==> config.mk <==
export PLATFORM = ihp-sg13g2
export DESIGN_NAME = edit_field_ctrl_flat
export DESIGN_NICKNAME = d
export VERILOG_FILES = /design/src/rtl/edit_field_ctrl_if.sv /design/src/rtl/edit_field_ctrl.sv /design/src/flat_wrapper.sv
export SDC_FILE = /design/constraint.sdc
export NUM_CORES = 1
export LEC_CHECK = 0
export ABC_AREA = 1
export BUFFER_PORTS_ARGS = -buffer_cell sg13g2_buf_4
export CAP_MARGIN = 10
export CORE_UTILIZATION = 60
export DETAILED_ROUTE_END_ITERATION = 16
export PLACE_DENSITY = 0.8
export SYNTH_ARGS = -nofsm -noshare
export SYNTH_HDL_FRONTEND = slang
export SYNTH_SLANG_ARGS = --single-unit
==> constraint.sdc <==
create_clock -name clk -period 2.2 [get_ports clk]
set_input_delay 0.22 -clock clk [delete_from_list [all_inputs] [get_ports clk]]
set_output_delay 0.22 -clock clk [all_outputs]
set_load 0.1 [all_outputs]
==> src/rtl/edit_field_ctrl_if.sv <==
// Button inputs and field-control outputs shared between the button front end
// (master) and the edit field controller (slave).
interface edit_field_ctrl_if #(
    parameter int NUM_FIELDS = 4
);
    localparam int SW = (NUM_FIELDS > 1) ? $clog2(NUM_FIELDS) : 1;

    logic                  btn_edit;
    logic                  btn_next;
    logic                  btn_up;
    logic                  btn_down;
    logic                  editing;
    logic [SW-1:0]         field_sel;
    logic [NUM_FIELDS-1:0] field_en;
    logic [1:0]            sb;
    logic                  timeout_pulse;

    modport master (
        output btn_edit, btn_next, btn_up, btn_down,
        input  editing, field_sel, field_en, sb, timeout_pulse
    );

    modport slave (
        input  btn_edit, btn_next, btn_up, btn_down,
        output editing, field_sel, field_en, sb, timeout_pulse
    );
endinterface

==> src/rtl/edit_field_ctrl.sv <==
// Edit-mode sequencer: selects a field, routes single-cycle up/down step pulses
// with hold-to-repeat, and leaves edit mode on a second edit press or inactivity.
module edit_field_ctrl #(
    parameter int NUM_FIELDS  = 4,
    parameter int HOLD_CYC    = 25000000,
    parameter int REPEAT_CYC  = 5000000,
    parameter int TIMEOUT_CYC = 500000000
) (
    input  logic               clk,
    input  logic               rst,
    edit_field_ctrl_if.slave   bus
);
    localparam int SW   = (NUM_FIELDS > 1) ? $clog2(NUM_FIELDS) : 1;
    localparam int HMAX = (HOLD_CYC > REPEAT_CYC) ? HOLD_CYC : REPEAT_CYC;
    localparam int HW   = $clog2(HMAX);
    localparam int TW   = $clog2(TIMEOUT_CYC);

    localparam logic [SW-1:0] SEL_LAST  = SW'(NUM_FIELDS - 1);
    localparam logic [HW-1:0] HOLD_LAST = HW'(HOLD_CYC - 1);
    localparam logic [HW-1:0] REP_LAST  = HW'(REPEAT_CYC - 1);
    localparam logic [TW-1:0] TO_LAST   = TW'(TIMEOUT_CYC - 1);

    localparam int B_ED = 3;
    localparam int B_NX = 2;
    localparam int B_UP = 1;
    localparam int B_DN = 0;

    typedef enum logic {S_IDLE, S_EDIT} state_t;

    state_t                state_q, state_d;
    logic [3:0]            btn_q, btn_d, btn2_q, btn2_d;
    logic                  vld_q, vld_d, armed_q, armed_d;
    logic [SW-1:0]         sel_q, sel_d;
    logic [1:0]            step_q, step_d;
    logic                  to_q, to_d;
    logic                  act_q, act_d, dir_up_q, dir_up_d, phase_q, phase_d;
    logic [HW-1:0]         hcnt_q, hcnt_d;
    logic [TW-1:0]         tcnt_q, tcnt_d;
    logic                  editing_q, editing_d;
    logic [SW-1:0]         field_sel_q, field_sel_d;
    logic [NUM_FIELDS-1:0] field_en_q, field_en_d, en_dec;
    logic [1:0]            sb_q, sb_d;
    logic                  timeout_pulse_q, timeout_pulse_d;
    logic [3:0]            rise;

    for (genvar gi = 0; gi < NUM_FIELDS; gi++) begin : g_en_dec
        assign en_dec[gi] = (state_q == S_EDIT) && (sel_q == SW'(gi));
    end

    // The history register only becomes trustworthy two samples after reset,
    // so a button already held when reset releases never looks like a press.
    always_comb begin
        btn_d   = {bus.btn_edit, bus.btn_next, bus.btn_up, bus.btn_down};
        btn2_d  = btn_q;
        vld_d   = 1'b1;
        armed_d = vld_q;
        rise    = armed_q ? (btn_q & ~btn2_q) : 4'b0000;
    end

    always_comb begin
        state_d  = state_q;
        sel_d    = sel_q;
        step_d   = 2'b00;
        to_d     = 1'b0;
        act_d    = act_q;
        dir_up_d = dir_up_q;
        phase_d  = phase_q;
        hcnt_d   = hcnt_q;
        tcnt_d   = tcnt_q;
        case (state_q)
            S_IDLE: begin
                act_d = 1'b0;
                if (rise[B_ED]) begin
                    state_d = S_EDIT;
                    sel_d   = '0;
                    tcnt_d  = '0;
                end
            end
            default: begin
                if (rise[B_ED]) begin
                    state_d = S_IDLE;
                    act_d   = 1'b0;
                end else begin
                    if (rise[B_NX]) begin
                        sel_d = (sel_q == SEL_LAST) ? '0 : sel_q + 1'b1;
                        act_d = 1'b0;
                    end else if (btn_q[B_UP] && btn_q[B_DN]) begin
                        act_d = 1'b0;
                    end else if (rise[B_UP] || rise[B_DN]) begin
                        step_d   = rise[B_UP] ? 2'b10 : 2'b01;
                        act_d    = 1'b1;
                        dir_up_d = rise[B_UP];
                        phase_d  = 1'b0;
                        hcnt_d   = '0;
                    end else if (act_q && (dir_up_q ? btn_q[B_UP] : btn_q[B_DN])) begin
                        // First interval is the hold delay, later ones the repeat period.
                        if ((!phase_q && hcnt_q == HOLD_LAST) || (phase_q && hcnt_q == REP_LAST)) begin
                            step_d  = dir_up_q ? 2'b10 : 2'b01;
                            hcnt_d  = '0;
                            phase_d = 1'b1;
                        end else begin
                            hcnt_d = hcnt_q + 1'b1;
                        end
                    end else begin
                        act_d = 1'b0;
                    end

                    if (|btn_q) begin
                        tcnt_d = '0;
                    end else if (tcnt_q == TO_LAST) begin
                        state_d = S_IDLE;
                        to_d    = 1'b1;
                        act_d   = 1'b0;
                    end else begin
                        tcnt_d = tcnt_q + 1'b1;
                    end
                end
            end
        endcase
    end

    always_comb begin
        editing_d       = (state_q == S_EDIT);
        field_sel_d     = sel_q;
        field_en_d      = en_dec;
        sb_d            = step_q;
        timeout_pulse_d = to_q;
    end

    always_ff @(posedge clk or posedge rst) begin
        if (rst) begin
            state_q         <= S_IDLE;
            btn_q           <= '0;
            btn2_q          <= '0;
            vld_q           <= 1'b0;
            armed_q         <= 1'b0;
            sel_q           <= '0;
            step_q          <= 2'b00;
            to_q            <= 1'b0;
            act_q           <= 1'b0;
            dir_up_q        <= 1'b0;
            phase_q         <= 1'b0;
            hcnt_q          <= '0;
            tcnt_q          <= '0;
            editing_q       <= 1'b0;
            field_sel_q     <= '0;
            field_en_q      <= '0;
            sb_q            <= 2'b00;
            timeout_pulse_q <= 1'b0;
        end else begin
            state_q         <= state_d;
            btn_q           <= btn_d;
            btn2_q          <= btn2_d;
            vld_q           <= vld_d;
            armed_q         <= armed_d;
            sel_q           <= sel_d;
            step_q          <= step_d;
            to_q            <= to_d;
            act_q           <= act_d;
            dir_up_q        <= dir_up_d;
            phase_q         <= phase_d;
            hcnt_q          <= hcnt_d;
            tcnt_q          <= tcnt_d;
            editing_q       <= editing_d;
            field_sel_q     <= field_sel_d;
            field_en_q      <= field_en_d;
            sb_q            <= sb_d;
            timeout_pulse_q <= timeout_pulse_d;
        end
    end

    assign bus.editing       = editing_q;
    assign bus.field_sel     = field_sel_q;
    assign bus.field_en      = field_en_q;
    assign bus.sb            = sb_q;
    assign bus.timeout_pulse = timeout_pulse_q;
endmodule

==> src/flat_wrapper.sv <==
// flat-port wrapper written by rule: the top's interface ports become plain ports
module edit_field_ctrl_flat 
#(
    parameter int NUM_FIELDS  = 4,
    parameter int HOLD_CYC    = 25000000,
    parameter int REPEAT_CYC  = 5000000,
    parameter int TIMEOUT_CYC = 500000000
)
  (clk, rst, bus_btn_edit, bus_btn_next, bus_btn_up, bus_btn_down, bus_editing, bus_field_sel, bus_field_en, bus_sb, bus_timeout_pulse);
  edit_field_ctrl_if #(.NUM_FIELDS(NUM_FIELDS)) bus_i ();
  input  logic clk;
  input  logic rst;
  input wire logic [$bits(bus_i.btn_edit)-1:0] bus_btn_edit;
  input wire logic [$bits(bus_i.btn_next)-1:0] bus_btn_next;
  input wire logic [$bits(bus_i.btn_up)-1:0] bus_btn_up;
  input wire logic [$bits(bus_i.btn_down)-1:0] bus_btn_down;
  output wire logic [$bits(bus_i.editing)-1:0] bus_editing;
  output wire logic [$bits(bus_i.field_sel)-1:0] bus_field_sel;
  output wire logic [$bits(bus_i.field_en)-1:0] bus_field_en;
  output wire logic [$bits(bus_i.sb)-1:0] bus_sb;
  output wire logic [$bits(bus_i.timeout_pulse)-1:0] bus_timeout_pulse;
  assign bus_i.btn_edit = bus_btn_edit;
  assign bus_i.btn_next = bus_btn_next;
  assign bus_i.btn_up = bus_btn_up;
  assign bus_i.btn_down = bus_btn_down;
  assign bus_editing = bus_i.editing;
  assign bus_field_sel = bus_i.field_sel;
  assign bus_field_en = bus_i.field_en;
  assign bus_sb = bus_i.sb;
  assign bus_timeout_pulse = bus_i.timeout_pulse;
  edit_field_ctrl #(.NUM_FIELDS(NUM_FIELDS), .HOLD_CYC(HOLD_CYC), .REPEAT_CYC(REPEAT_CYC), .TIMEOUT_CYC(TIMEOUT_CYC)) u_core (.clk(clk), .rst(rst), .bus(bus_i));
endmodule
==> results of run 1 <==
[synth_stat cells]
library cell | instances | share of area (%)
sg13g2_o21ai_1 | 30 | 3.8
sg13g2_buf_1 | 5 | 0.50
sg13g2_nand2_1 | 83 | 8.4
sg13g2_nand2_2 | 3 | 0.45
sg13g2_dfrbpq_1 | 83 | 57
sg13g2_nor4_1 | 8 | 1.2
sg13g2_xnor2_1 | 1 | 0.20
sg13g2_a21oi_1 | 28 | 3.5
sg13g2_inv_1 | 86 | 6.5
sg13g2_nor2_2 | 6 | 0.91
sg13g2_nor4_2 | 2 | 0.61
sg13g2_nor2_1 | 44 | 4.4
sg13g2_nor2b_1 | 9 | 1.1
sg13g2_a22oi_1 | 2 | 0.30
sg13g2_nand2b_1 | 1 | 0.13
sg13g2_nand3_1 | 27 | 3.4
sg13g2_a21o_1 | 1 | 0.18
sg13g2_nand4_1 | 8 | 1.2
sg13g2_and3_1 | 2 | 0.35
sg13g2_nand3b_1 | 4 | 0.71
sg13g2_nor3_2 | 3 | 0.68
sg13g2_xor2_1 | 1 | 0.20
sg13g2_tiehi | 1 | 0.10
sg13g2_inv_2 | 1 | 0.10
sg13g2_nor3_1 | 30 | 3.8
sg13g2_nand2b_2 | 1 | 0.20
sg13g2_a221oi_1 | 2 | 0.40
[worst max-delay path, stage by stage (launching register included)]
cell	delay [ps]
sg13g2_dfrbpq_1	220
sg13g2_nand2_2	80
sg13g2_nor2_2	80
sg13g2_nand2_2	110
sg13g2_nor2_2	120
sg13g2_nand4_1	320
sg13g2_nor4_2	260
sg13g2_nand3_1	190
sg13g2_nand2_1	70
sg13g2_nand3_1	70
sg13g2_nand2_1	40
[per-layer routing]
layer / share of wire (%) / up-vias / global-route usage [%] / wire length [um]
Metal1: - / 1714 / - / -
Metal2: 52 / 1517 / 20.5 / 5810
Metal4: 3.9 / 0 / 0.219 / 441
Metal3: 44 / 88 / 12.1 / 4960
Metal5: 0 / - / 0 / 0
[metrics by stage]
stage | setup WS, ps | instances | total power [W]
after CTS | 558 | 539 | 0.00374
final | 530 | 539 | 0.00371
after global routing | 339 | 539 | 0.00385
after floorplan | 334 | 472 | 0.00261
after detailed placement | 574 | 505 | 0.00276
after global placement | 573 | 505 | 0.00274
[cells by family (layout without fill, tap and decap cells)]
| family | count (synthesis) | in the layout | share of synthesized area [%] |
|---|---|---|---|
| flip-flops | 83 | 83 | 56.6 |
| other | 1 | 1 | 0.101 |
| AND/OR/NAND/NOR | 231 | 231 | 27.6 |
| XOR/XNOR | 2 | 2 | 0.404 |
| buffers and inverters | 92 | 159 | 7.12 |
| AO/OA/AOI/OAI | 63 | 63 | 8.20 |
[worst max path at each step]
stage / cells after the start / end / startpoint
3_5_place_dp: 12 / u_core.tcnt_q[4] / u_core.tcnt_q[18]
6_report: 10 / u_core.tcnt_q[25] / u_core.tcnt_q[0]
2_1_floorplan: 1 / u_core.act_q / rst
4_1_cts: 11 / u_core.tcnt_q[28] / u_core.tcnt_q[0]
3_3_place_gp: 11 / u_core.tcnt_q[28] / u_core.tcnt_q[0]
5_1_grt: 13 / u_core.tcnt_q[15] / u_core.btn2_d[2]
[where the power goes]
part,switching (W),internal (W)
registers,0.0000396,0.00220
clock network,0.000407,0.000566
logic,0.000375,0.000121
total,0.000821,0.00289
[registers in the layout (all words and copies together), names as in the netlist, 2 cells and up]
signal,flops
u_core.hcnt_q,25
u_core.bus.sb,2
u_core.bus.field_sel,2
u_core.btn2_q,4
u_core.field_sel_d,2
u_core.btn2_d,4
u_core.bus.field_en,4
u_core.tcnt_q,29
u_core.sb_d,2
[layout make-up]
| class | instances | area, um^2 | share of cell area [%] |
|---|---|---|---|
| tie | 1 | 7.26 | 0.0899 |
| timing repair buffer | 42 | 454 | 5.62 |
| multi-input combinational | 296 | 2600 | 32.3 |
| sequential | 83 | 4070 | 50.4 |
| inverter | 87 | 475 | 5.89 |
| clock inverter | 13 | 70.8 | 0.877 |
| clock buffer | 17 | 392 | 4.86 |
==> flow_summary.rst, run 1 <==
.. list-table::
   :header-rows: 1

   * - Metric
     - Value
   * - Result of the run
     - complete, but fails checks
   * - Violated checks
     - max-fanout violations
   * - Aggregate negative setup slack
     - 0 ps
   * - Critical R2R Capture
     - u_core.tcnt_q[25]
   * - Pin count of the biggest net entering global routing
     - 17
   * - TritonRoute pass-1 iters
     - 4
   * - Num ports
     - 16
   * - Clock latency of the later-clocked register in the worst-skew pair
     - between 300 and 400 ps
   * - Reg2reg setup slack
     - about 530 ps
   * - Hold Vio Cnt, Final
     - 0
   * - Drt total wl
     - roughly 11 mm
   * - Reg clk slew, reported paths
     - 30 ps
   * - DIE WIDTH
     - around 140 um
   * - Via count of the first global-routing pass
     - approximately 3300
   * - Fillcell total
     - 517
   * - Postcts setup bufs
     - 0
   * - Global-route usage over all layers
     - under 10%
   * - Number of max-fanout violations in the final report
     - 1
   * - Count of H-tree levels built during CTS
     - 4
   * - Overall overflow remaining after global route
     - 0
   * - Instance area at placement
     - approximately 7500 um^2
   * - Class of the tightest hold or removal check
     - register to register
   * - Number of instances in the synthesized netlist
     - 472
   * - TritonCTS clock tree
     - built
   * - Wire length per cell after detailed routing
     - 20.8 um
   * - Total count of max-transition violations in the final report
     - 0
   * - Port bufs
     - 15
   * - Placer congestion estimate
     - about 0.46
   * - Tightest hold margin
     - 192 ps
   * - Final net count
     - about 530
   * - Global-route wire length before repair
     - 19.4 mm
   * - Startpoint types
     - register
   * - Number of placement rows
     - 28
   * - Cts hold-fix bufs
     - 4
   * - Post-route design area
     - about 8100 um^2
   * - Post-route core utilization
     - ~70%
   * - Commonest non-fill, non-tap cell in the layout
     - sg13g2_inv_1
   * - Tap cell instance count
     - 0
   * - RR Startpoint
     - u_core.tcnt_q[0]
   * - Post-synthesis instance area
     - between 7000 and 8000 um^2
   * - Die area
     - between 20000 and 25000 um^2
   * - Total number of vias
     - between 3000 and 4000
   * - Depth of the worst register-to-register path
     - 10
   * - Cell depth of the worst hold path
     - 0
   * - Post-cts resize count
     - 0
   * - Clk_skew
     - roughly 5.7 ps
   * - Sequential cell area fraction in the yosys report
     - 56.6%
   * - Worst vdd ir
     - between 0.01 and 0.015 V
   * - Remaining routing DRC violations
     - 0
   * - Total inserted antenna cells
     - 0
   * - Number of nets still failing antenna checks after routing
     - 0
   * - Total power per unit cell area
     - around 460 nW/um^2
   * - Total leakage power
     - around 260 nW
   * - Clock sink total
     - between 80 and 90
   * - Root buffer cell
     - sg13g2_buf_4
   * - Setup violators final
     - 0
   * - Hold EP
     - u_core.bus.timeout_pulse
   * - Fraction of final layout cells sized beyond drive strength 1
     - a little under a tenth
   * - Vertical extent of the die
     - 144 um
   * - Unrepaired setup endpoints after global routing
     - false
   * - Buffers from clock root to sink, at most
     - 2
   * - Maximum clock frequency
     - 0.599 GHz
   * - Worst-case headroom to the max-slew limit
     - 86.6%
   * - Warning count from the yosys run
     - 1
   * - Detailed placement HPWL
     - ~8.3 mm
   * - Number of antenna violations at the first check in global routing
     - 0
   * - Part of the cycle the worst path needs
     - between 70% and 80%
   * - CP Data Required Time
     - 2420 ps
   * - Growth of design area from synthesis to finish
     - 12.2%
   * - Sort of element at the end of the critical path
     - register
   * - Standard cell core area
     - 11500 um^2
   * - Number of buffers inserted during clock tree synthesis
     - 17
   * - Min Tclk post-route
     - around 1700 ps
   * - Number of design-rule violations left by the first detailed-router iteration
     - roughly 240
   * - Unique cell type count in the Yosys netlist
     - 27
   * - Most frequent cells in the layout
     - sg13g2_inv_1 (99), sg13g2_nand2_1 (83), sg13g2_dfrbpq_1 (83)
   * - Biggest fanout along the worst timing path
     - 6
   * - Arrival time at the worst endpoint
     - 1890 ps
   * - Starting density of the core
     - between 60 and 70%
   * - Post-detailed-route via-to-cell ratio
     - 6.16
   * - Post-Synthesis Mean Instance Area
     - 15.2 um^2
   * - Hold path start
     - u_core.timeout_pulse_d
   * - Start-to-end type of the worst setup path
     - register to register
   * - Slew at the pin with the worst max-slew slack
     - 335 ps
   * - Flop and latch count out of synthesis
     - 83
   * - Post-Synthesis Net Count
     - ~480
   * - Max-capacitance violation count
     - 0
(Power assumes the default switching activity.)
==> run 2: changes to the inputs <==
--- a/config.mk
+++ b/config.mk
@@ -8,9 +8,9 @@
 export ABC_AREA = 1
 export BUFFER_PORTS_ARGS = -buffer_cell sg13g2_buf_4
 export CAP_MARGIN = 10
-export CORE_UTILIZATION = 60
+export CORE_UTILIZATION = 54
 export DETAILED_ROUTE_END_ITERATION = 16
-export PLACE_DENSITY = 0.8
+export PLACE_DENSITY = 0.76
 export SYNTH_ARGS = -nofsm -noshare
 export SYNTH_HDL_FRONTEND = slang
 export SYNTH_SLANG_ARGS = --single-unit
==> constraint.sdc (replaced) <==
create_clock -name clk -period 1.45 [get_ports clk]
set_input_delay 0.145 -clock clk [delete_from_list [all_inputs] [get_ports clk]]
set_output_delay 0.145 -clock clk [all_outputs]
set_load 0.1 [all_outputs]
==> flow_summary.rst, run 2 (synthesis gave the netlist of run 1 again) <==
.. list-table::
   :header-rows: 1

   * - Metric
     - Value
   * - Critical Path Max Stage Delay
     - 200 ps (-120 ps)
   * - Startpoint types
     - register
   * - Global-route wire length before repair
     - 19.3 mm (-0.59%)
   * - Port bufs
     - 15 (unchanged)
   * - Number of flip-flops under the largest register name
     - 29 (unchanged)
   * - Placed Instances
     - 529 (+4.8%)
   * - Arrival time at the worst endpoint
     - 1660 ps (-230 ps)
   * - Worst-case headroom to the max-slew limit
     - 89.5% (+2.9 points)
   * - Final Non-Filler Cells
     - 579 (+7.4%)
   * - Num ports
     - 16 (unchanged)
   * - Top Registers
     - u_core.tcnt_q (29), u_core.hcnt_q (25)
   * - Via count of the first global-routing pass
     - 3229 (-2.4%)
   * - Post-route Metal2 wirelength
     - 6.62 mm (+14%)
   * - DIE WIDTH
     - 150 um (+4.1%)
   * - TritonCTS clock tree
     - built
   * - Total leakage power
     - 328 nW (+25%)
   * - Most frequent cells in the layout
     - sg13g2_inv_1 (95), sg13g2_dfrbpq_1 (74), sg13g2_nand2_1 (66)
   * - Detailed placement HPWL
     - 8.74 mm (+4.8%)
   * - Starting density of the core
     - 55.3% (-7.1 points)
   * - Worst vdd ir
     - 0.00489 V (-54%)
   * - Top reg by flops
     - u_core.tcnt_q
   * - Total power per unit cell area
     - 674 nW/um^2 (+47%)
   * - Pin count of the biggest net entering global routing
     - 17 (unchanged)
   * - Remaining routing DRC violations
     - 0 (unchanged)
   * - Biggest fanout along the worst timing path
     - 4 (-2)
   * - Clock latency of the later-clocked register in the worst-skew pair
     - 330 ps (about the same)
   * - Wire length per cell after detailed routing
     - 21.1 um (+1.3%)
   * - Clk_skew
     - 6.74 ps (+0.996 ps)
   * - Part of the cycle the worst path needs
     - 99.5% (+24 points)
   * - Max-capacitance violation count
     - 0 (unchanged)
   * - Most frequent CP cell
     - sg13g2_nand2_2
   * - Vertical extent of the die
     - 150 um (+4.1%)
   * - CP Data Required Time
     - 1670 ps (-750 ps)
   * - Metal4 Routed Length
     - 668 um (+51%)
   * - Number of buffers inserted during clock tree synthesis
     - 17 (unchanged)
   * - Commonest non-fill, non-tap cell in the layout
     - sg13g2_inv_1
   * - Cell with the largest stage delay on the worst path
     - sg13g2_dfrbpq_2
   * - Post-detailed-route via-to-cell ratio
     - 5.97 (-3.1%)
   * - Buffers from clock root to sink, at most
     - 2 (unchanged)
   * - Uppermost layer routed
     - Metal4
   * - Total count of max-transition violations in the final report
     - 0 (unchanged)
   * - Family of cells with the greatest summed delay on the critical path
     - simple AND/OR/NAND/NOR gates
   * - Min Tclk post-route
     - 1440 ps (-228 ps)
   * - Growth of design area from synthesis to finish
     - 19.4%
   * - Critical path buffers and inverters
     - 2 (+2)
   * - Overall overflow remaining after global route
     - 0 (unchanged)
   * - Hold Vio Cnt, Final
     - 0 (unchanged)
   * - Number of nets still failing antenna checks after routing
     - 0 (unchanged)
   * - Result of the run
     - complete, but fails checks
   * - Drt total wl
     - 12.2 mm (+8.8%)
   * - Die area
     - 22600 um^2 (+8.4%)
   * - Number of design-rule violations left by the first detailed-router iteration
     - 215 (-9.7%)
   * - Slew at the pin with the worst max-slew slack
     - 262 ps (-72.8 ps)
   * - Sort of element at the end of the critical path
     - register
   * - Tap cell instance count
     - 0 (unchanged)
   * - Global-route usage over all layers
     - 7.44% (-0.48 points)
   * - Total number of vias
     - 3456 (+4.1%)
   * - Number of max-fanout violations in the final report
     - 1 (unchanged)
   * - Crit path cell chain
     - nand2_2 > nor2_2 > nand2_2 > nor2_2 > nand4_1 > buf_2 > nor3_2 > buf_2 > nand2_2 > nor2_2 > nand2b_2 > nand2_2 > nand2_2 > nand2_2
   * - Standard cell core area
     - 13000 um^2 (+13%)
   * - Instance area at placement
     - 7740 um^2 (+2.6%)
   * - Maximum clock frequency
     - 0.693 GHz (+16%)
   * - Clock sink total
     - 83 (unchanged)
   * - Number of antenna violations at the first check in global routing
     - 0 (unchanged)
   * - Post-route design area
     - 8580 um^2 (+6.4%)
   * - Reg clk slew, reported paths
     - 40 ps (about the same)
   * - Fillcell total
     - 618 (+20%)
   * - Final net count
     - 574 (+7.5%)
   * - TritonRoute pass-1 iters
     - 4 (unchanged)
   * - Total inserted antenna cells
     - 0 (unchanged)
   * - Fraction of final layout cells sized beyond drive strength 1
     - 17.3% (+8.0 points)
   * - Root buffer cell
     - sg13g2_buf_4
   * - Count of H-tree levels built during CTS
     - 4 (unchanged)
   * - Number of placement rows
     - 30 (+7.1%)
   * - Unrepaired setup endpoints after global routing
     - true
   * - Class of the tightest hold or removal check
     - primary input to asynchronous set/reset pin
   * - Start-to-end type of the worst setup path
     - register to register
   * - Placer congestion estimate
     - 0.458 (-0.35%)
   * - Metal3 Wirelength
     - 4.91 mm (-0.85%)
   * - Violated checks
     - max-fanout violations
   * - Setup violators final
     - 0 (unchanged)
run 2: cell types whose count changed in the layout (fill, tap and decap cells not counted), moves of 5 or more:
| cell | change |
|---|---|
| sg13g2_dfrbpq_2 | +9 |
| sg13g2_nor3_1 | -5 |
| sg13g2_nor3_2 | +5 |
| sg13g2_nand2_1 | -17 |
| sg13g2_buf_1 | +31 |
| sg13g2_dfrbpq_1 | -9 |
| sg13g2_nand2_2 | +17 |
run 2: metal layers:
| metal | up-vias | GRT usage, % |
|---|---|---|
| Metal5 | - | 0 |
| Metal2 | 1550 | 19.9 |
| Metal4 | 0 | 0 |
| Metal3 | 113 | 10.9 |
| Metal1 | 1793 | - |
run 2: report_power, final:
part,internal (W),switching [W],total [W]
Sequential,0.00335,0.0000567,0.00340
Clock,0.000858,0.000611,0.00147
Combinational,0.000288,0.000625,0.000913
run 2: area by class of cell:
type                            count  area (um^2)  area share (%)
Clock buffer                       17          392            4.57
Inverter                           87          490            5.71
Multi-Input combinational cell    296         2730            31.8
Tie cell                            1         7.26          0.0846
Clock inverter                     13         70.8           0.825
Timing Repair Buffer               82          815            9.49
Sequential cell                    83         4080            47.6
run 2: worst min-delay path, cell delays in order:
cell and delay, ps:
sg13g2_buf_4 60, sg13g2_inv_2 50, sg13g2_buf_8 90
run 2: repair_timing:
action                                  CTS  global route
endpoints found under the setup margin    1            43
cloned                                    0             0
hold buffers                              4             0
setup buffers                             2            15
resized for setup                         0            50
pin swaps                                 1            24
endpoints found under the hold margin     4             0
run 2: final timing paths:
path	from	endpoint	slack, ps	depth (start not counted)
setup / recovery	u_core.tcnt_q[0]	u_core.tcnt_q[26]	8	14
hold / removal	rst	u_core.hcnt_q[15]	110	3
setup reg to reg	u_core.tcnt_q[0]	u_core.tcnt_q[26]	8	14
hold reg to reg	u_core.sb_d[0]	u_core.bus.sb[0]	190	0
max in group asynchronous	rst	u_core.timeout_pulse_d	920	4
min in group clk	u_core.sb_d[0]	u_core.bus.sb[0]	190	0
run 2: stage by stage:
step | power, W | TNS, ps | hold slack [ps] | util (%) | setup slack (ps)
floorplan | 0.00395 | 0 | 177 | - | 88.1
global placement | 0.00423 | 0 | 185 | 59.5 | 69.7
detailed placement | 0.00424 | 0 | 184 | 59.5 | 3.42
CTS | 0.00571 | 0 | 116 | 63.7 | 3.36
global route | 0.00598 | -422 | 111 | 66.0 | -71.4
finish | 0.00579 | 0 | 113 | 66.0 | 7.70
==> run 3: changes to the inputs <==
--- a/config.mk
+++ b/config.mk
@@ -8,9 +8,9 @@
 export ABC_AREA = 1
 export BUFFER_PORTS_ARGS = -buffer_cell sg13g2_buf_4
 export CAP_MARGIN = 10
-export CORE_UTILIZATION = 54
+export CORE_UTILIZATION = 45
 export DETAILED_ROUTE_END_ITERATION = 16
-export PLACE_DENSITY = 0.76
+export PLACE_DENSITY = 0.65
 export SYNTH_ARGS = -nofsm -noshare
 export SYNTH_HDL_FRONTEND = slang
 export SYNTH_SLANG_ARGS = --single-unit
==> flow_summary.rst, run 3 (synthesis gave the netlist of run 1 again) <==
.. list-table::
   :header-rows: 1

   * - Metric
     - Value
   * - Max-capacitance violation count
     - 0 (unchanged)
   * - Placer congestion estimate
     - 0.442 (-3.4%)
   * - Detailed placement HPWL
     - 8.71 mm (-0.29%)
   * - Depth of the worst register-to-register path
     - 13 (-1)
   * - Vertical extent of the die
     - 161 um (+7.3%)
   * - Cell with the largest stage delay on the worst path
     - sg13g2_dfrbpq_2
   * - Setup violators final
     - 2 (+2)
   * - Worst vdd ir
     - 0.0112 V (+130%)
   * - Top Registers
     - u_core.tcnt_q (29), u_core.hcnt_q (25)
   * - Global-route usage over all layers
     - 6.29% (-1.2 points)
   * - Most frequent cells in the layout
     - sg13g2_inv_1 (94), sg13g2_dfrbpq_1 (76), sg13g2_nand2_1 (68)
   * - Clock latency of the later-clocked register in the worst-skew pair
     - 330 ps (about the same)
   * - Wire length per cell after detailed routing
     - 20.4 um (-3.2%)
   * - Number of nets still failing antenna checks after routing
     - 0 (unchanged)
   * - DIE WIDTH
     - 161 um (+7.3%)
   * - Total leakage power
     - 489 nW (+49%)
   * - Global-route wire length before repair
     - 19.4 mm (+0.63%)
   * - Pin count of the biggest net entering global routing
     - 17 (unchanged)
   * - Starting density of the core
     - 45.8% (-9.4 points)
   * - Startpoint types
     - register
   * - Critical R2R Capture
     - u_core.tcnt_q[28]
   * - Most frequent CP cell
     - sg13g2_nor2_2
   * - TritonCTS clock tree
     - built
   * - Post-route design area
     - 8560 um^2 (-0.30%)
   * - Biggest fanout along the worst timing path
     - 3 (-1)
   * - Final net count
     - 576 (+0.35%)
   * - Hold Vio Cnt, Final
     - 0 (unchanged)
   * - Family of cells with the greatest summed delay on the critical path
     - simple AND/OR/NAND/NOR gates
   * - Violated checks
     - max-fanout violations, negative setup slack
   * - Total count of max-transition violations in the final report
     - 0 (unchanged)
   * - Count of H-tree levels built during CTS
     - 4 (unchanged)
   * - TritonRoute pass-1 iters
     - 4 (unchanged)
   * - Number of design-rule violations left by the first detailed-router iteration
     - 188 (-13%)
   * - Number of antenna violations at the first check in global routing
     - 0 (unchanged)
   * - Post-route Metal2 wirelength
     - 6.39 mm (-3.5%)
   * - Part of the cycle the worst path needs
     - 103% (+3.2 points)
   * - CP Data Required Time
     - 1670 ps (about the same)
   * - Reg clk slew, reported paths
     - 40 ps (about the same)
   * - Metal4 Routed Length
     - 304 um (-54%)
   * - Port bufs
     - 15 (unchanged)
   * - Top reg by flops
     - u_core.tcnt_q
   * - Slew at the pin with the worst max-slew slack
     - 239 ps (-23.2 ps)
   * - Num ports
     - 16 (unchanged)
   * - Total number of vias
     - 3347 (-3.2%)
   * - Footprint of the multi-input gates
     - 2730 um^2 (unchanged)
   * - Metal3 Wirelength
     - 5.16 mm (+5.0%)
   * - Result of the run
     - complete, but fails checks
   * - Drt total wl
     - 11.8 mm (-2.9%)
   * - Setup slack after layout
     - -39.2 ps (-46.9 ps)
   * - Remaining routing DRC violations
     - 0 (unchanged)
   * - Root buffer cell
     - sg13g2_buf_4
   * - Overall overflow remaining after global route
     - 0 (unchanged)
   * - Post-detailed-route via-to-cell ratio
     - 5.76 (-3.5%)
   * - Growth of design area from synthesis to finish
     - 19.0%
   * - Standard cell core area
     - 15700 um^2 (+21%)
   * - Total inserted antenna cells
     - 0 (unchanged)
   * - Number of placement rows
     - 33 (+10%)
   * - Die area
     - 26000 um^2 (+15%)
   * - Number of flip-flops under the largest register name
     - 29 (unchanged)
   * - Tap cell instance count
     - 0 (unchanged)
   * - Crit path cell chain
     - nand2_2 > nor2_2 > nand2_2 > nor2_2 > nand4_1 > buf_2 > buf_2 > nor3_2 > nand4_1 > inv_1 > nor2b_2 > nor2_2 > nor2_2
   * - Total power per unit cell area
     - 671 nW/um^2 (-0.43%)
   * - Sort of element at the end of the critical path
     - register
   * - Number of buffers inserted during clock tree synthesis
     - 17 (unchanged)
   * - Flip-flop and latch area
     - 4080 um^2 (about the same)
   * - Worst-case headroom to the max-slew limit
     - 90.5% (+0.93 points)
   * - Min Tclk post-route
     - 1490 ps (+46.9 ps)
   * - Commonest non-fill, non-tap cell in the layout
     - sg13g2_inv_1
   * - Number of max-fanout violations in the final report
     - 1 (unchanged)
   * - Reg2reg setup slack
     - -40 ps (-50 ps)
   * - Clk_skew
     - 5.26 ps (-1.48 ps)
   * - Start-to-end type of the worst setup path
     - register to register
   * - Total power
     - 0.00574 W (-0.72%)
   * - Aggregate negative setup slack
     - -42.8 ps (-42.8 ps)
   * - Maximum clock frequency
     - 0.671 GHz (-3.2%)
   * - Fraction of final layout cells sized beyond drive strength 1
     - 17.0% (-0.23 points)
   * - Critical Path Max Stage Delay
     - 200 ps (about the same)
   * - Clock sink total
     - 83 (unchanged)
   * - Placement-stage worst setup slack
     - 62.7 ps (+59.3 ps)
   * - RR Startpoint
     - u_core.tcnt_q[0]
   * - Fillcell total
     - 856 (+39%)
   * - Via count of the first global-routing pass
     - 3388 (+4.9%)
   * - Instance area at placement
     - 7740 um^2 (about the same)
   * - Class of the tightest hold or removal check
     - primary input to asynchronous set/reset pin
   * - Buffers from clock root to sink, at most
     - 2 (unchanged)
   * - Stages on worst setup path
     - 13 (-1)
   * - Arrival time at the worst endpoint
     - 1710 ps (+50 ps)
   * - Unrepaired setup endpoints after global routing
     - true
   * - Critical path buffers and inverters
     - 3 (+1)
==> run 3: worst max path at each step <==
stage / endpoint / startpoint
final: u_core.tcnt_q[28] / u_core.tcnt_q[0]
after global routing: u_core.tcnt_q[28] / u_core.tcnt_q[0]
after CTS: u_core.tcnt_q[28] / u_core.tcnt_q[0]
after detailed placement: u_core.hcnt_q[5] / u_core.armed_q
after global placement: u_core.tcnt_q[4] / u_core.tcnt_q[0]
after floorplan: u_core.tcnt_q[28] / u_core.tcnt_q[0]
==> run 3: repair_timing <==
| item | in CTS | in global routing |
|---|---|---|
| setup buffers | 0 | 17 |
| gates resized for setup | 0 | 49 |
| endpoints found under the setup margin | 0 | 48 |
| hold buffers | 4 | 0 |
| hold endpoints to repair | 4 | 0 |
==> run 3: stage by stage <==
stage	hold WS [ps]	cells	utilization (%)
global route	61.7	581	54.5
finish	71.6	581	54.5
detailed placement	184	531	49.3
CTS	71.1	565	52.7
floorplan	177	472	-
global placement	185	531	49.3
==> run 3: cell type report <==
type	instances	area share [%]
tie cells	1	0.0848
flip-flops and latches	83	47.7
inverters	87	5.70
multi-input cells	296	31.8
repair buffers	84	9.29
clock buffers	17	4.58
clock inverters	13	0.827
==> run 3: layer usage <==
metal / global-route usage, % / share of wire [%] / vias up
Metal2: 15.3 / 54 / 1482
Metal4: 0 / 2.6 / 0
Metal5: 0 / 0 / -
Metal3: 10.4 / 44 / 57
Metal1: - / - / 1808
==> run 3: power breakdown <==
part           internal, W  switching (W)
registers          0.00335      0.0000534
clock network     0.000858       0.000610
logic             0.000260       0.000617
total              0.00446        0.00128
